**src/rtl/serial_rx_pkg.sv**
```systemverilog
// Shared types and helpers for the parametrised serial frame receiver.
package serial_rx_pkg;

    typedef enum logic [1:0] {
        ST_IDLE = 2'd0,
        ST_DATA = 2'd1,
        ST_STOP = 2'd2
    } rx_state_e;

    // Bit counter must be able to hold the value DATA_BITS itself.
    function automatic int unsigned cnt_width(input int unsigned bits);
        return $clog2(bits + 1);
    endfunction

endpackage

```
**src/rtl/serial_shift_reg.sv**
```systemverilog
// Serial-in / parallel-out shift register; direction chosen by MSB_FIRST.
module serial_shift_reg
    import serial_rx_pkg::*;
#(
    parameter int unsigned DATA_BITS = 40,
    parameter bit          MSB_FIRST = 1'b1
) (
    input  logic                 clk,
    input  logic                 rst,
    input  logic                 shift_en,
    input  logic                 ser_in,
    output logic [DATA_BITS-1:0] par_out
);

    logic [DATA_BITS-1:0] shreg_q;
    logic [DATA_BITS-1:0] shreg_d;
    logic [DATA_BITS-1:0] shifted;

    // Single-bit payloads have no slice to shift, so they get their own branch.
    if (DATA_BITS == 1) begin : g_one
        // Next value for a one-bit register is simply the incoming bit.
        always_comb shifted = ser_in;
    end else if (MSB_FIRST) begin : g_msb
        // Shift left: oldest bit ends up at the top.
        always_comb shifted = {shreg_q[DATA_BITS-2:0], ser_in};
    end else begin : g_lsb
        // Shift right: oldest bit ends up at the bottom.
        always_comb shifted = {ser_in, shreg_q[DATA_BITS-1:1]};
    end

    // Advance only on strobed data-bit cycles.
    always_comb begin
        shreg_d = shreg_q;
        if (shift_en) begin
            shreg_d = shifted;
        end
    end

    // Register with synchronous clear.
    always_ff @(posedge clk) begin
        if (rst) begin
            shreg_q <= '0;
        end else begin
            shreg_q <= shreg_d;
        end
    end

    assign par_out = shreg_q;

endmodule

```
**src/rtl/serial_frame_rx.sv**
```systemverilog
// Serial frame receiver: start-bit detect, payload shift, stop-bit check,
// valid/ready output holding register with framing and overrun pulses.
module serial_frame_rx
    import serial_rx_pkg::*;
#(
    parameter int unsigned DATA_BITS  = 40,
    parameter bit          MSB_FIRST  = 1'b1,
    parameter bit          STOP_CHECK = 1'b1
) (
    input  logic                 clk,
    input  logic                 rst,
    input  logic                 si,
    input  logic                 bit_en,
    output logic [DATA_BITS-1:0] data,
    output logic                 data_valid,
    input  logic                 data_ready,
    output logic                 frame_err,
    output logic                 overrun,
    output logic                 busy
);

    localparam int unsigned     CW       = cnt_width(DATA_BITS);
    localparam logic [CW-1:0]   CNT_LAST = CW'(DATA_BITS - 1);

    rx_state_e            state_q, state_d;
    logic [CW-1:0]        cnt_q, cnt_d;
    logic [DATA_BITS-1:0] data_q, data_d;
    logic                 data_valid_q, data_valid_d;
    logic                 frame_err_q, frame_err_d;
    logic                 overrun_q, overrun_d;
    logic                 busy_q, busy_d;

    logic                 shift_en;
    logic [DATA_BITS-1:0] shreg;

    assign shift_en = bit_en && (state_q == ST_DATA);

    serial_shift_reg #(
        .DATA_BITS (DATA_BITS),
        .MSB_FIRST (MSB_FIRST)
    ) u_shift (
        .clk      (clk),
        .rst      (rst),
        .shift_en (shift_en),
        .ser_in   (si),
        .par_out  (shreg)
    );

    // Next-state, counter and output-register logic; the FSM only moves on
    // strobe cycles, while the handshake is evaluated every clock.
    always_comb begin
        state_d      = state_q;
        cnt_d        = cnt_q;
        data_d       = data_q;
        data_valid_d = data_valid_q && !data_ready;
        frame_err_d  = 1'b0;
        overrun_d    = 1'b0;

        if (bit_en) begin
            unique case (state_q)
                ST_IDLE: begin
                    if (si) begin
                        state_d = ST_DATA;
                        cnt_d   = '0;
                    end
                end
                ST_DATA: begin
                    cnt_d = cnt_q + 1'b1;
                    if (cnt_q == CNT_LAST) begin
                        state_d = ST_STOP;
                    end
                end
                ST_STOP: begin
                    state_d = ST_IDLE;
                    if (STOP_CHECK && si) begin
                        frame_err_d = 1'b1;
                    end else if (!data_valid_q || data_ready) begin
                        data_d       = shreg;
                        data_valid_d = 1'b1;
                    end else begin
                        overrun_d = 1'b1;
                    end
                end
                default: begin
                    state_d = ST_IDLE;
                end
            endcase
        end

        busy_d = (state_d != ST_IDLE);
    end

    // State and registered outputs.
    always_ff @(posedge clk) begin
        if (rst) begin
            state_q      <= ST_IDLE;
            cnt_q        <= '0;
            data_q       <= '0;
            data_valid_q <= 1'b0;
            frame_err_q  <= 1'b0;
            overrun_q    <= 1'b0;
            busy_q       <= 1'b0;
        end else begin
            state_q      <= state_d;
            cnt_q        <= cnt_d;
            data_q       <= data_d;
            data_valid_q <= data_valid_d;
            frame_err_q  <= frame_err_d;
            overrun_q    <= overrun_d;
            busy_q       <= busy_d;
        end
    end

    assign data       = data_q;
    assign data_valid = data_valid_q;
    assign frame_err  = frame_err_q;
    assign overrun    = overrun_q;
    assign busy       = busy_q;

endmodule

```
**config.mk**
```make
export PLATFORM = asap7
export DESIGN_NAME = serial_frame_rx
export DESIGN_NICKNAME = d
export VERILOG_FILES = /design/src/rtl/serial_rx_pkg.sv /design/src/rtl/serial_shift_reg.sv /design/src/rtl/serial_frame_rx.sv
export SDC_FILE = /design/constraint.sdc
export NUM_CORES = 1
export LEC_CHECK = 0
export ABC_AREA = 1
export BUFFER_PORTS_ARGS = -buffer_cell BUFx2_ASAP7_75t_R
export CAP_MARGIN = 20
export CORE_ASPECT_RATIO = 0.7
export CORE_MARGIN = 1.5
export CORE_UTILIZATION = 45
export CORNER = WC
export DETAILED_ROUTE_END_ITERATION = 6
export MAX_ROUTING_LAYER = M5
export PLACE_DENSITY = 0.66
export SYNTH_ARGS = -nofsm -noshare
export SYNTH_HDL_FRONTEND = slang
export SYNTH_SLANG_ARGS = --single-unit
export TNS_END_PERCENT = 5
```
**constraint.sdc**
```tcl
# times in ps, capacitances in fF
create_clock -name clk -period 707 [get_ports clk]
set_input_delay 141.4 -clock clk [delete_from_list [all_inputs] [get_ports clk]]
set_output_delay 141.4 -clock clk [all_outputs]
set_load 2 [all_outputs]
```
# --- Word level (Yosys, flattened, before mapping) ---
# Cells that the tools add are included.
totals:
  regBits: 92
  out_inout_bits: 44
  word_cells: 40
classes:
  addsub: 1
  eq_ne: 4
  mux: 12
  n_bitwise: 3
  reduce_logical: 12
op_table:
  columns: ["op", "count"]
  rows:
  - ["$pmux W6 S2", 1]
  - ["$add A6 B1 Y6 const B", 1]
  - ["$eq A6 B6 Y1 const B", 1]
  - ["$mux W1", 6]
  - ["$mux W2", 3]
  - ["$mux W6", 1]
  - ["$pmux W2 S2", 1]
  - ["$reduce_and A4 Y1", 1]
  - ["$reduce_bool A2 Y1", 2]
  - ["$reduce_or A4 Y1", 1]
  - ["$not A1 Y1", 3]
  - ["$reduce_and A3 Y1", 1]
  - ["$reduce_or A3 Y1", 1]
  - ["$eq A2 B1 Y1 const B", 1]
  - ["$eq A2 B2 Y1 const B", 1]
  - ["$logic_and A1 B1 Y1", 2]
  - ["$logic_not A1 Y1", 2]
  - ["$logic_not A2 Y1", 1]
  - ["$ne A2 B2 Y1 const B", 1]
  - ["$logic_or A1 B1 Y1", 1]

# --- Depth between registers and ports, before layout ---
# Gate-level depths: netlist of run 1.
depth:
  ltp_word: 6
  depth_mapped: 6
  ltp_nobuf: 5

# --- Modules after synthesis ---
# From an unflattened synthesis of run 1, not the netlist that was laid out.
unflattened:
  hier_cells: 507
  hier_area_um2: 63.452
modules_own_cells:
  columns: ["module", "instances", "cells_per_inst", "area_each_um2", "seq_area_each_um2"]
  rows:
  - ["serial_frame_rx", 1, 292, 35.677, 15.163]
  - ["serial_shift_reg", 1, 215, 27.775, 11.664]

# --- Worst setup path before layout of run 1 ---
# OpenSTA, ideal clock, no wires.
synth_path:
  path_kind: "input port to flip-flop"
  from: "input rst"
  to: "register u_shift.shreg_q[32] (netlist: u_shift.par_out[32])"
  setup_time_ps: 28.3
  arrival_time_ps: 333.0
  path_slack_ps: 345.7
  stages: 5
  n_path_buf: 2
  cell_sequence: "BUFx6f -> INVx1 -> BUFx2 -> OA21x2 -> OA21x2"
synth_rtl:
  columns: ["element", "line", "rtl"]
  rows:
  - ["start: declaration", "serial_frame_rx.sv:11", "input logic rst,"]
  - ["end signal: assignment", "serial_shift_reg.sv:44", "shreg_q <= shreg_d;"]
  - ["end: declaration", "serial_shift_reg.sv:15", "logic [DATA_BITS-1:0] shreg_q;"]

# --- Worst setup path in the final report of run 1 ---
layout_path:
  from: "register state_q[0]"
  to: "register busy_q (netlist: busy)"
layout_between:
  elab_chain_cells: 4
  elab_cells_between_ends: 7
  cone_classes: "1 x eq/ne; 4 x mux; 2 x reduce/logical"
layout_lines:
  columns: ["element", "line", "rtl"]
  rows:
  - ["start: declaration", "serial_frame_rx.sv:25", "rx_state_e state_q, state_d;"]
  - ["start signal: assignment", "serial_frame_rx.sv:104", "state_q <= state_d;"]
  - ["$eq A2 B1 Y1, or another cell as far along", "serial_frame_rx.sv:60", "unique case (state_q)"]
  - ["$pmux W2 S2", "serial_frame_rx.sv:60", null]
  - ["$mux W2 *", "serial_frame_rx.sv:59", "if (bit_en) begin"]
  - ["$reduce_bool A2 Y1 *", "serial_frame_rx.sv:90", "busy_d = (state_d != ST_IDLE);"]
  - ["end signal: assignment", "serial_frame_rx.sv:110", "busy_q <= busy_d;"]
  - ["end: declaration", "serial_frame_rx.sv:31", "logic busy_q, busy_d;"]
# Mark *: on every way between the ends. The rest lies on a longest branch, timed or not.
# A chain may end at the register's enable or synchronous reset.

==> run_results.csv, run 1 <==
group,metric,value,unit
setup_path,worstSetupPathType,"reg -> reg",
synth,synth.yosys.seq_area_share,46.1,%
detailed_routing,wire_per_inst,1.59,µm
finish,multi_input_area,24.6,µm²
global_routing,grt_overflow,0,
synth,syn_area_per_cell,0.126,µm²
synth,async_flop_share,0,%
clocking,cts.repair.resized,0,
detailed_routing,wl,902,µm
power,p_leak,878,nW
synth,ys.flop_type,"DFFHQNx1",
synth,synth-adder-area-share,0,%
clocking,root_buffer,"BUFx4",
sta,setup_viol,0,
clocking,cts_setup_buffers,0,
clocking,cts.sinks,92,
place,place_congestion,0.537,
clocking,clkTransAtPathRegs,42,ps
floorplan,die_h,12.5,µm
setup_path,r2r_cells,5,
setup_path,worst_setup_path_start_kind,"flip-flop",
floorplan,num_rows,34,
detailed_routing,vias,3570,
worst_hold_path,hold_path_end,"frame_err",
floorplan,die-area,207,µm²
synth,synthesis.instances,462,
detailed_routing,remaining_drc_errors,0,
setup_path,critical_path_buf_inv_count,2,
clocking,cts_buffers,9,
finish,fillerInstances,677,
place,dpl.hpwl,586,µm
flow_run,maxCapViolations,0,
detailed_routing,first_iter_violations,116,
sta,rsz0062_at_grt,"no",
place,dpl_worst_slack,194,ps
floorplan,start_util,46.7,%
clocking,hold_buffers,0,
setup_path,ff2ff_setup_slack,239,ps
floorplan,ios,49,
clocking,htree_levels,3,
synth,synth-compound-area-share,30.4,%
setup_path,crit_slowest_cell,"INVx2",
setup_path,worstPathRequired,781,ps
synth,synth_common_cells,"95 x INVx1, 92 x DFFHQNx1, 83 x OA21x2",
sta,fmax,2140,MHz
finish,seqCellArea,26.8,µm²
synth,synthXorXnorAreaFrac,0.276,%
setup_path,worst_ep_arrival_time,542,ps
synth,synth_top_area_cell,"DFFHQNx1",
global_routing,grtUsageTotal,7.25,%
worst_hold_path,min-delay-start,"bit_en",
synth,synthesis.nets,467,
sta,tightest_slew,242,ps
global_routing,grt_pass1_vias,3341,
finish,drive_gt1_share,32.6,%
setup_path,cp_cell_sequence,"INVx1 > AND3x4 > INVx2 > OA21x2 > AOI21x1",
power,powerDensity,3800,nW/µm²
detailed_routing,postRouteAntennaNets,0,
synth,ys_ff_latch,92,
sta,min_period,468,ps
finish,area_delta_synth_final,10.3,%
worst_hold_path,hp-class,"in -> reg",
synth,syn-cell-area,58.1,µm²
place,io_buffers,48,
finish,diodes,0,
synth,synth_top_area_share,46.1,%
clocking,cts_max_path_buffers,2,
sta,drv_slew,0,
clocking,worstSkewPairLatency,95,ps
detailed_routing,vias_per_cell,6.29,
synth,ys_warn_count,1,
floorplan,die_w,16.6,µm
detailed_routing,dr.pass1.iters,3,
synth,ys_types,22,
finish,fin_util,51.5,%
sta,setup-tns-final,0,ps
finish,num-nets-final,500,
sta,timing.final.crit_share,66.1,%
sta,clock_skew,5.91,ps
run_status,status,"completed",
setup_path,max_stage_delay,119,ps
setup_path,r2r_end,"busy",
synth,synth_area_leaders,"DFFHQNx1 46%, OA21x2 15%, AOI21x1 8.8%, INVx1 7.1%, NAND2x1 6.8%",
sta,slew_headroom,24.4,%
setup_path,cp-end-kind,"flip-flop",
synth,yosysMostFrequentCell,"INVx1",
power,ir_drop,1.71,mV
synth,synth_simple_gate_area_share,11.5,%
setup_path,reg2reg_from,"state_q[0]",
floorplan,coreArea,124,µm²
sta,hold_viol,0,
global_routing,grt_max_degree,46,
sta,layout_setup_ws,239,ps
setup_path,crit_fanout,44,
synth,synth_comb_area_leader,"compound AO/OA/AOI/OAI gates",
setup_path,cp_top_family,"buffers and inverters",
worst_hold_path,hold_path_depth,2,
clocking,tritoncts,"done",
global_routing,grt_pass1_wl,1.53,mm
==> worst max-delay path by stage <==
stage                     startpoint             endpoint  slack (ps)  depth (start not counted)
final                     state_q[0]                 busy         239                          5
after global routing      state_q[0]                 busy         220                          5
after CTS                 state_q[0]                 busy         245                          5
after detailed placement      bit_en                 busy         194                          5
after global placement        bit_en                 busy         199                          5
after floorplan                  rst  u_shift.par_out[32]         346                          5
==> layer usage <==
layer | global-route usage (%) | wire length, µm | up-vias | share of wire [%]
M2 | 13.5 | 439 | 1900 | 49
M6 | - | 0 | 0 | 0
M7 | - | 0 | - | 0
M3 | 9.80 | 379 | 117 | 42
M4 | 2.26 | 48 | 37 | 5.3
M5 | 1.72 | 34 | 0 | 3.8
M1 | - | - | 1516 | -
==> per-stage QoR <==
stage / cell area [µm²] / hold slack, ps / power [mW] / cells
after global placement: 61.4 / 97.4 / 0.149 / 552
after global routing: 64.1 / 69.5 / 0.250 / 568
after floorplan: 58.1 / 94.5 / 0.148 / 462
after CTS: 64.1 / 72.8 / 0.245 / 568
final: 64.1 / 76.1 / 0.244 / 568
after detailed placement: 61.4 / 97.9 / 0.149 / 552
==> final cells by class <==
class	instances	share of cell area, %
sequential	92	41.8
multi-input combinational	244	38.3
clock buffer	14	3.98
clock inverter	2	0.227
inverter	97	6.71
tap	68	3.09
timing repair buffer	51	5.82
==> sequential cells by signal, summed over array words and instances, names as in the netlist <==
| signal | cells |
|---|---|
| data | 40 |
| u_shift.par_out | 40 |
| cnt_q | 6 |
| state_q | 2 |
| busy | 1 |
| data_valid | 1 |
| frame_err | 1 |
| overrun | 1 |
==> worst register-to-register path, delay by kind of cell (launching register included) <==
family | cells | stage delay (ps)
AOI/OAI and AO/OA | 2 | 102
buffers and inverters | 2 | 162
and+or+nand+nor | 1 | 90
DFF | 1 | 94
==> cell usage in the layout (no fill, tap or decap) <==
cell and count:
BUFx2 50, AO21x1 44, BUFx4f 1, BUFx24 3, AND4x2 1, AOI21x1 44, NOR2x1 8, AND4x1 1
AND3x1 3, OR2x2 1, AND3x4 1, AND2x4 1, AO22x1 1, OAI21x1 1, NOR3x1 3, BUFx3 1
NAND3x1 2, AND2x2 4, INVx3 2, XOR2x2 1, INVx2 4, NAND2x1 45, OA21x2 83, DFFHQNx1 92
INVx1 93, BUFx10 1, BUFx4 9
==> logic make-up after synthesis <==
family,count (synthesis)
buffers and inverters,126
AO/OA/AOI/OAI,173
flip-flops,92
XOR/XNOR,1
AND/OR/NAND/NOR,70
==> where the power goes <==
group	switching (mW)	internal (mW)	leakage [nW]	total, mW
Clock	0.0412	0.0588	52.8	0.100
Combinational	0.00948	0.00705	590	0.0171
Sequential	0.000998	0.125	235	0.126
Note: power is estimated with default switching activity, not from simulation.
==> inputs of run 2 (changes only) <==
--- a/config.mk
+++ b/config.mk
@@ -14,7 +14,7 @@
 export CORNER = WC
 export DETAILED_ROUTE_END_ITERATION = 6
 export MAX_ROUTING_LAYER = M5
-export PLACE_DENSITY = 0.66
+export PLACE_DENSITY = 0.68
 export SYNTH_ARGS = -nofsm -noshare
 export SYNTH_HDL_FRONTEND = slang
 export SYNTH_SLANG_ARGS = --single-unit
==> constraint.sdc (replaced) <==
# times in ps, capacitances in fF
create_clock -name clk -period 375 [get_ports clk]
set_input_delay 75 -clock clk [delete_from_list [all_inputs] [get_ports clk]]
set_output_delay 75 -clock clk [all_outputs]
set_load 2 [all_outputs]
==> run 2 against run 1 <==
Net effect:
- global-route usage grew 0.33 points
- sequential share of layout area fell by 0.28 points
- die area is the same
- wire length rose by 6.2%
- via count grew 2.2%
- flip-flop and latch count stayed put
- hold slack worse by 62 ps
==> run_results.csv, run 2 (same netlist as run 1, synthesis figures left out) <==
group,metric,value,unit
detailed_routing,wl_m2,448,µm
sta,tightest_slew,180,ps
sta,rsz0062_at_grt,"no",
clocking,cts_buffers,9,
floorplan,coreArea,124,µm²
setup_path,cp_cell_sequence,"INVx2 > AND4x2 > AND2x4 > BUFx6f > NAND2x1 > AOI21x1",
setup_path,crit_fanout,11,
clocking,cts_setup_buffers,0,
run_status,status,"completed",
worst_hold_path,hp-class,"in -> reg",
flow_run,maxCapViolations,0,
sta,min_period,350,ps
setup_path,crit_slowest_cell,"DFFHQNx1",
setup_path,reg2reg_from,"state_q[1]",
clocking,cts.sinks,92,
global_routing,grt_pass1_vias,3505,
finish,diodes,0,
detailed_routing,wl_m4,55,µm
detailed_routing,dr.pass1.iters,3,
finish,area_delta_synth_final,11.0,%
place,dpl.hpwl,657,µm
detailed_routing,wire_per_inst,1.66,µm
global_routing,grt_max_degree,45,
floorplan,die-area,207,µm²
floorplan,die_h,12.5,µm
clocking,cts.repair.resized,0,
power,p_leak,902,nW
setup_path,cp-end-kind,"flip-flop",
global_routing,grt_overflow,0,
sta,fmax,2850,MHz
setup_path,r2r_end,"data[24]",
global_routing,grtUsageTotal,7.58,%
detailed_routing,remaining_drc_errors,0,
detailed_routing,m3_length,419,µm
detailed_routing,postRouteAntennaNets,0,
clocking,cts_max_path_buffers,2,
finish,num-nets-final,510,
power,powerDensity,6370,nW/µm²
finish,layout_common_cells,"93 x INVx1, 92 x DFFHQNx1, 83 x OA21x2",
place,place_congestion,0.563,
place,io_buffers,48,
floorplan,start_util,46.7,%
detailed_routing,wl,958,µm
sta,setup-tns-final,0,ps
sta,drv_slew,0,
sta,slew_headroom,43.6,%
clocking,clkTransAtPathRegs,38,ps
sta,hold_viol,0,
setup_path,cp_top_family,"simple AND/OR/NAND/NOR gates",
worst_hold_path,min-delay-start,"bit_en",
setup_path,worstPathRequired,443,ps
detailed_routing,vias_per_cell,6.34,
clocking,tritoncts,"done",
power,ir_drop,2.18,mV
floorplan,ios,49,
setup_path,ff2ff_setup_slack,25,ps
floorplan,num_rows,34,
setup_path,worst_setup_path_start_kind,"flip-flop",
setup_path,critical_path_buf_inv_count,2,
detailed_routing,first_iter_violations,91,
clocking,root_buffer,"BUFx4",
global_routing,grt_pass1_wl,1.59,mm
place,placed_area,62.8,µm²
worst_hold_path,hold_path_end,"frame_err",
sta,timing.final.crit_share,93.4,%
sta,setup_viol,0,
clocking,worstSkewPairLatency,93,ps
setup_path,max_stage_delay,100,ps
setup_path,worst_ep_arrival_time,418,ps
sta,clock_skew,6.38,ps
detailed_routing,top_layer,"M5",
detailed_routing,vias,3650,
finish,final_area,64.5,µm²
worst_hold_path,hold_path_depth,2,
finish,mostFrequentLayoutCell,"INVx1",
clocking,hold_buffers,0,
setup_path,r2r_cells,6,
clocking,htree_levels,3,
finish,drive_gt1_share,33.7,%
floorplan,die_w,16.6,µm
setup_path,worstSetupPathType,"reg -> reg",
-- run 2: cell count changes in the layout (fill, tap and decap cells not counted) --
cell,previous run,this run
BUFx10,1,0
BUFx24,3,1
BUFx3,1,3
BUFx4f,1,3
BUFx5,0,2
BUFx6f,0,7
INVx3,2,0
-- run 2: through the flow --
step                      power [mW]  setup WS [ps]  hold WS (ps)  std cells  utilization [%]
after global placement         0.282           31.3          97.3        562             50.4
final                          0.411           24.7          14.1        576             51.9
after global routing           0.422           10.1          7.98        576             51.9
after CTS                      0.413           24.8          12.1        576             51.9
after detailed placement       0.282           26.5          98.0        562             50.4
after floorplan                0.278           61.3          80.3        462                -
-- run 2: cell type report --
type                    count  area [µm²]
repair buffers             61        5.09
multi-input cells         244        24.6
fillers                   660        59.9
clock buffers              14        1.78
inverters                  97        4.30
flip-flops and latches     92        26.8
well taps                  68        1.98
-- run 2: worst max-delay path by stage --
stage,startpoint,endpoint,slack (ps),cells past startpoint
after floorplan,state_q[1],data[4],61,6
after global placement,si,data[23],31,7
after detailed placement,si,data[22],27,7
after CTS,state_q[1],data[22],25,6
after global routing,state_q[1],data[22],10,6
final,state_q[1],data[24],25,6
-- run 2: report_power, final --
group / leakage, nW / internal [mW] / total (mW) / switching [mW]
Combinational: 635 / 0.0145 / 0.0335 / 0.0183
Sequential: 235 / 0.236 / 0.239 / 0.00185
Clock: 31.4 / 0.0681 / 0.139 / 0.0710
Total: 902 / 0.319 / 0.411 / 0.0911
-- run 2: layer usage --
layer  GRT usage [%]  vias to the layer above
M7                 -                        -
M6                 -                        0
M5              1.74                        0
M4              2.33                       35
M3              10.7                      132
M2              13.7                     1949
M1                 -                     1534
==> inputs of run 3 (changes only) <==
==> constraint.sdc (replaced) <==
# times in ps, capacitances in fF
create_clock -name clk -period 375 [get_ports clk]
set_input_delay 0 -clock clk [delete_from_list [all_inputs] [get_ports clk]]
set_output_delay 0 -clock clk [all_outputs]
set_load 2 [all_outputs]
==> run 3 against run 2 <==
Net effect:
- register-to-register slack got worse by 7 ps
- largest power group unchanged
- hold slack got worse by 8.7 ps
- sequential power about the same
==> run_results.csv, run 3 (same netlist as run 1, synthesis figures left out) <==
group,metric,value,unit
floorplan,ios,49,
detailed_routing,vias,3674,
global_routing,grt_pass1_wl,1.56,mm
worst_hold_path,hold_path_end,"cnt_q[2]",
setup_path,worstSetupPathType,"reg -> reg",
detailed_routing,m3_length,415,µm
sta,drv_slew,0,
setup_path,cp_cell_sequence,"INVx1 > AND3x4 > BUFx6f > OA21x2 > OA21x2 > BUFx2",
sta,fmax,2800,MHz
power,powerDensity,6800,nW/µm²
place,io_buffers,48,
sta,tightest_slew,184,ps
detailed_routing,wl,932,µm
place,place_congestion,0.531,
detailed_routing,postRouteAntennaNets,0,
finish,mostFrequentLayoutCell,"INVx1",
finish,final_area,65.8,µm²
clocking,root_buffer,"BUFx4",
run_status,status,"completed",
clocking,cts.sinks,92,
clocking,cts.repair.resized,0,
clocking,hold_buffers,11,
finish,diodes,0,
detailed_routing,first_iter_violations,63,
setup_path,cp_top_family,"buffers and inverters",
power,p_leak,921,nW
finish,fin_util,52.9,%
sta,slew_headroom,42.5,%
setup_path,worst_ep_arrival_time,432,ps
setup_path,r2r_cells,6,
floorplan,start_util,46.7,%
setup_path,critPathMostFrequentCell,"OA21x2",
detailed_routing,wl_m2,428,µm
floorplan,num_rows,34,
sta,setup_viol,0,
finish,fillerInstances,671,
detailed_routing,remaining_drc_errors,0,
clocking,cts_max_path_buffers,2,
global_routing,grtUsageTotal,7.35,%
floorplan,die_w,16.6,µm
setup_path,cp-startpoint,"state_q[0]",
detailed_routing,wire_per_inst,1.59,µm
clocking,cts_setup_buffers,0,
setup_path,reg2reg_from,"state_q[0]",
detailed_routing,wl_m4,53,µm
global_routing,grt_pass1_vias,3517,
finish,area_delta_synth_final,13.1,%
worst_hold_path,hp-class,"in -> reg",
clocking,worstSkewPairLatency,94,ps
detailed_routing,vias_per_cell,6.26,
clocking,htree_levels,3,
setup_path,cp-end-kind,"flip-flop",
global_routing,grt_overflow,0,
flow_run,maxCapViolations,0,
place,dpl.hpwl,628,µm
finish,layout_common_cells,"93 x INVx1, 92 x DFFHQNx1, 83 x OA21x2",
setup_path,max_stage_delay,94,ps
clocking,tritoncts,"done",
detailed_routing,dr.pass1.iters,3,
setup_path,ff2ff_setup_slack,18,ps
floorplan,coreArea,124,µm²
place,placed_area,62.5,µm²
setup_path,crit_fanout,43,
clocking,clkTransAtPathRegs,40,ps
finish,num-nets-final,519,
global_routing,grt_max_degree,45,
sta,rsz0062_at_grt,"no",
setup_path,worst_setup_path_start_kind,"flip-flop",
sta,hold_viol,0,
setup_path,worstPathRequired,450,ps
sta,timing.final.crit_share,95.2,%
sta,setup-tns-final,0,ps
setup_path,critical_path_buf_inv_count,3,
worst_hold_path,min-delay-start,"rst",
finish,drive_gt1_share,35.1,%
setup_path,r2r_end,"u_shift.par_out[0]",
worst_hold_path,hold_path_depth,5,
setup_path,crit_slowest_cell,"DFFHQNx1",
sta,min_period,357,ps
clocking,cts_buffers,9,
sta,clock_skew,6.96,ps
floorplan,die_h,12.5,µm
floorplan,die-area,207,µm²
power,ir_drop,3.40,mV
-- run 3: cell count changes in the layout (fill, tap and decap cells not counted), sizes merged --
cell	change
BUF	+11
-- run 3: layer usage --
metal | track usage, % | vias to the layer above | part of all wire (%)
M1 | - | 1554 | -
M2 | 13.0 | 1963 | 46
M3 | 10.7 | 121 | 45
M4 | 2.11 | 36 | 5.7
M5 | 1.72 | 0 | 3.8
M6 | - | 0 | 0
M7 | - | - | 0
-- run 3: layout make-up --
cell class                      instances  area (µm²)  share of cell area (%)
Timing Repair Buffer                   70        5.63                    8.56
Multi-Input combinational cell        244        24.6                    37.4
Sequential cell                        92        26.8                    40.8
Clock buffer                           16        2.46                    3.75
Inverter                               97        4.30                    6.54
Tap cell                               68        1.98                    3.01
-- run 3: power breakdown --
group | total (mW) | switching, mW | internal, mW
sequential | 0.238 | 0.00189 | 0.236
combinational | 0.0344 | 0.0185 | 0.0153
clock | 0.174 | 0.0735 | 0.101
total | 0.447 | 0.0939 | 0.352
-- run 3: worst max path at each step --
| stage | slack, ps | cells past startpoint | end |
|---|---|---|---|
| global route | 3 | 6 | u_shift.par_out[0] |
| finish | 18 | 6 | u_shift.par_out[0] |
| floorplan | 61 | 6 | data[4] |
| CTS | 18 | 6 | u_shift.par_out[0] |
| global placement | 38 | 4 | overrun |
| detailed placement | 35 | 4 | overrun |
-- run 3: stage by stage --
stage / hold slack, ps / instances / setup WS [ps] / total power, mW
floorplan: 5.31 / 462 / 61.3 / 0.278
CTS: 3.53 / 587 / 17.5 / 0.450
global route: 4.57 / 587 / 3.28 / 0.458
global placement: 43.9 / 560 / 37.7 / 0.281
detailed placement: 44.7 / 560 / 35.1 / 0.281
finish: 5.34 / 587 / 18.0 / 0.447
-- run 3: worst min-delay path: stages --
cell and delay, ps:
BUFx2 19, BUFx3 22, BUFx2 27, AO21x1 34, NOR2x1 23
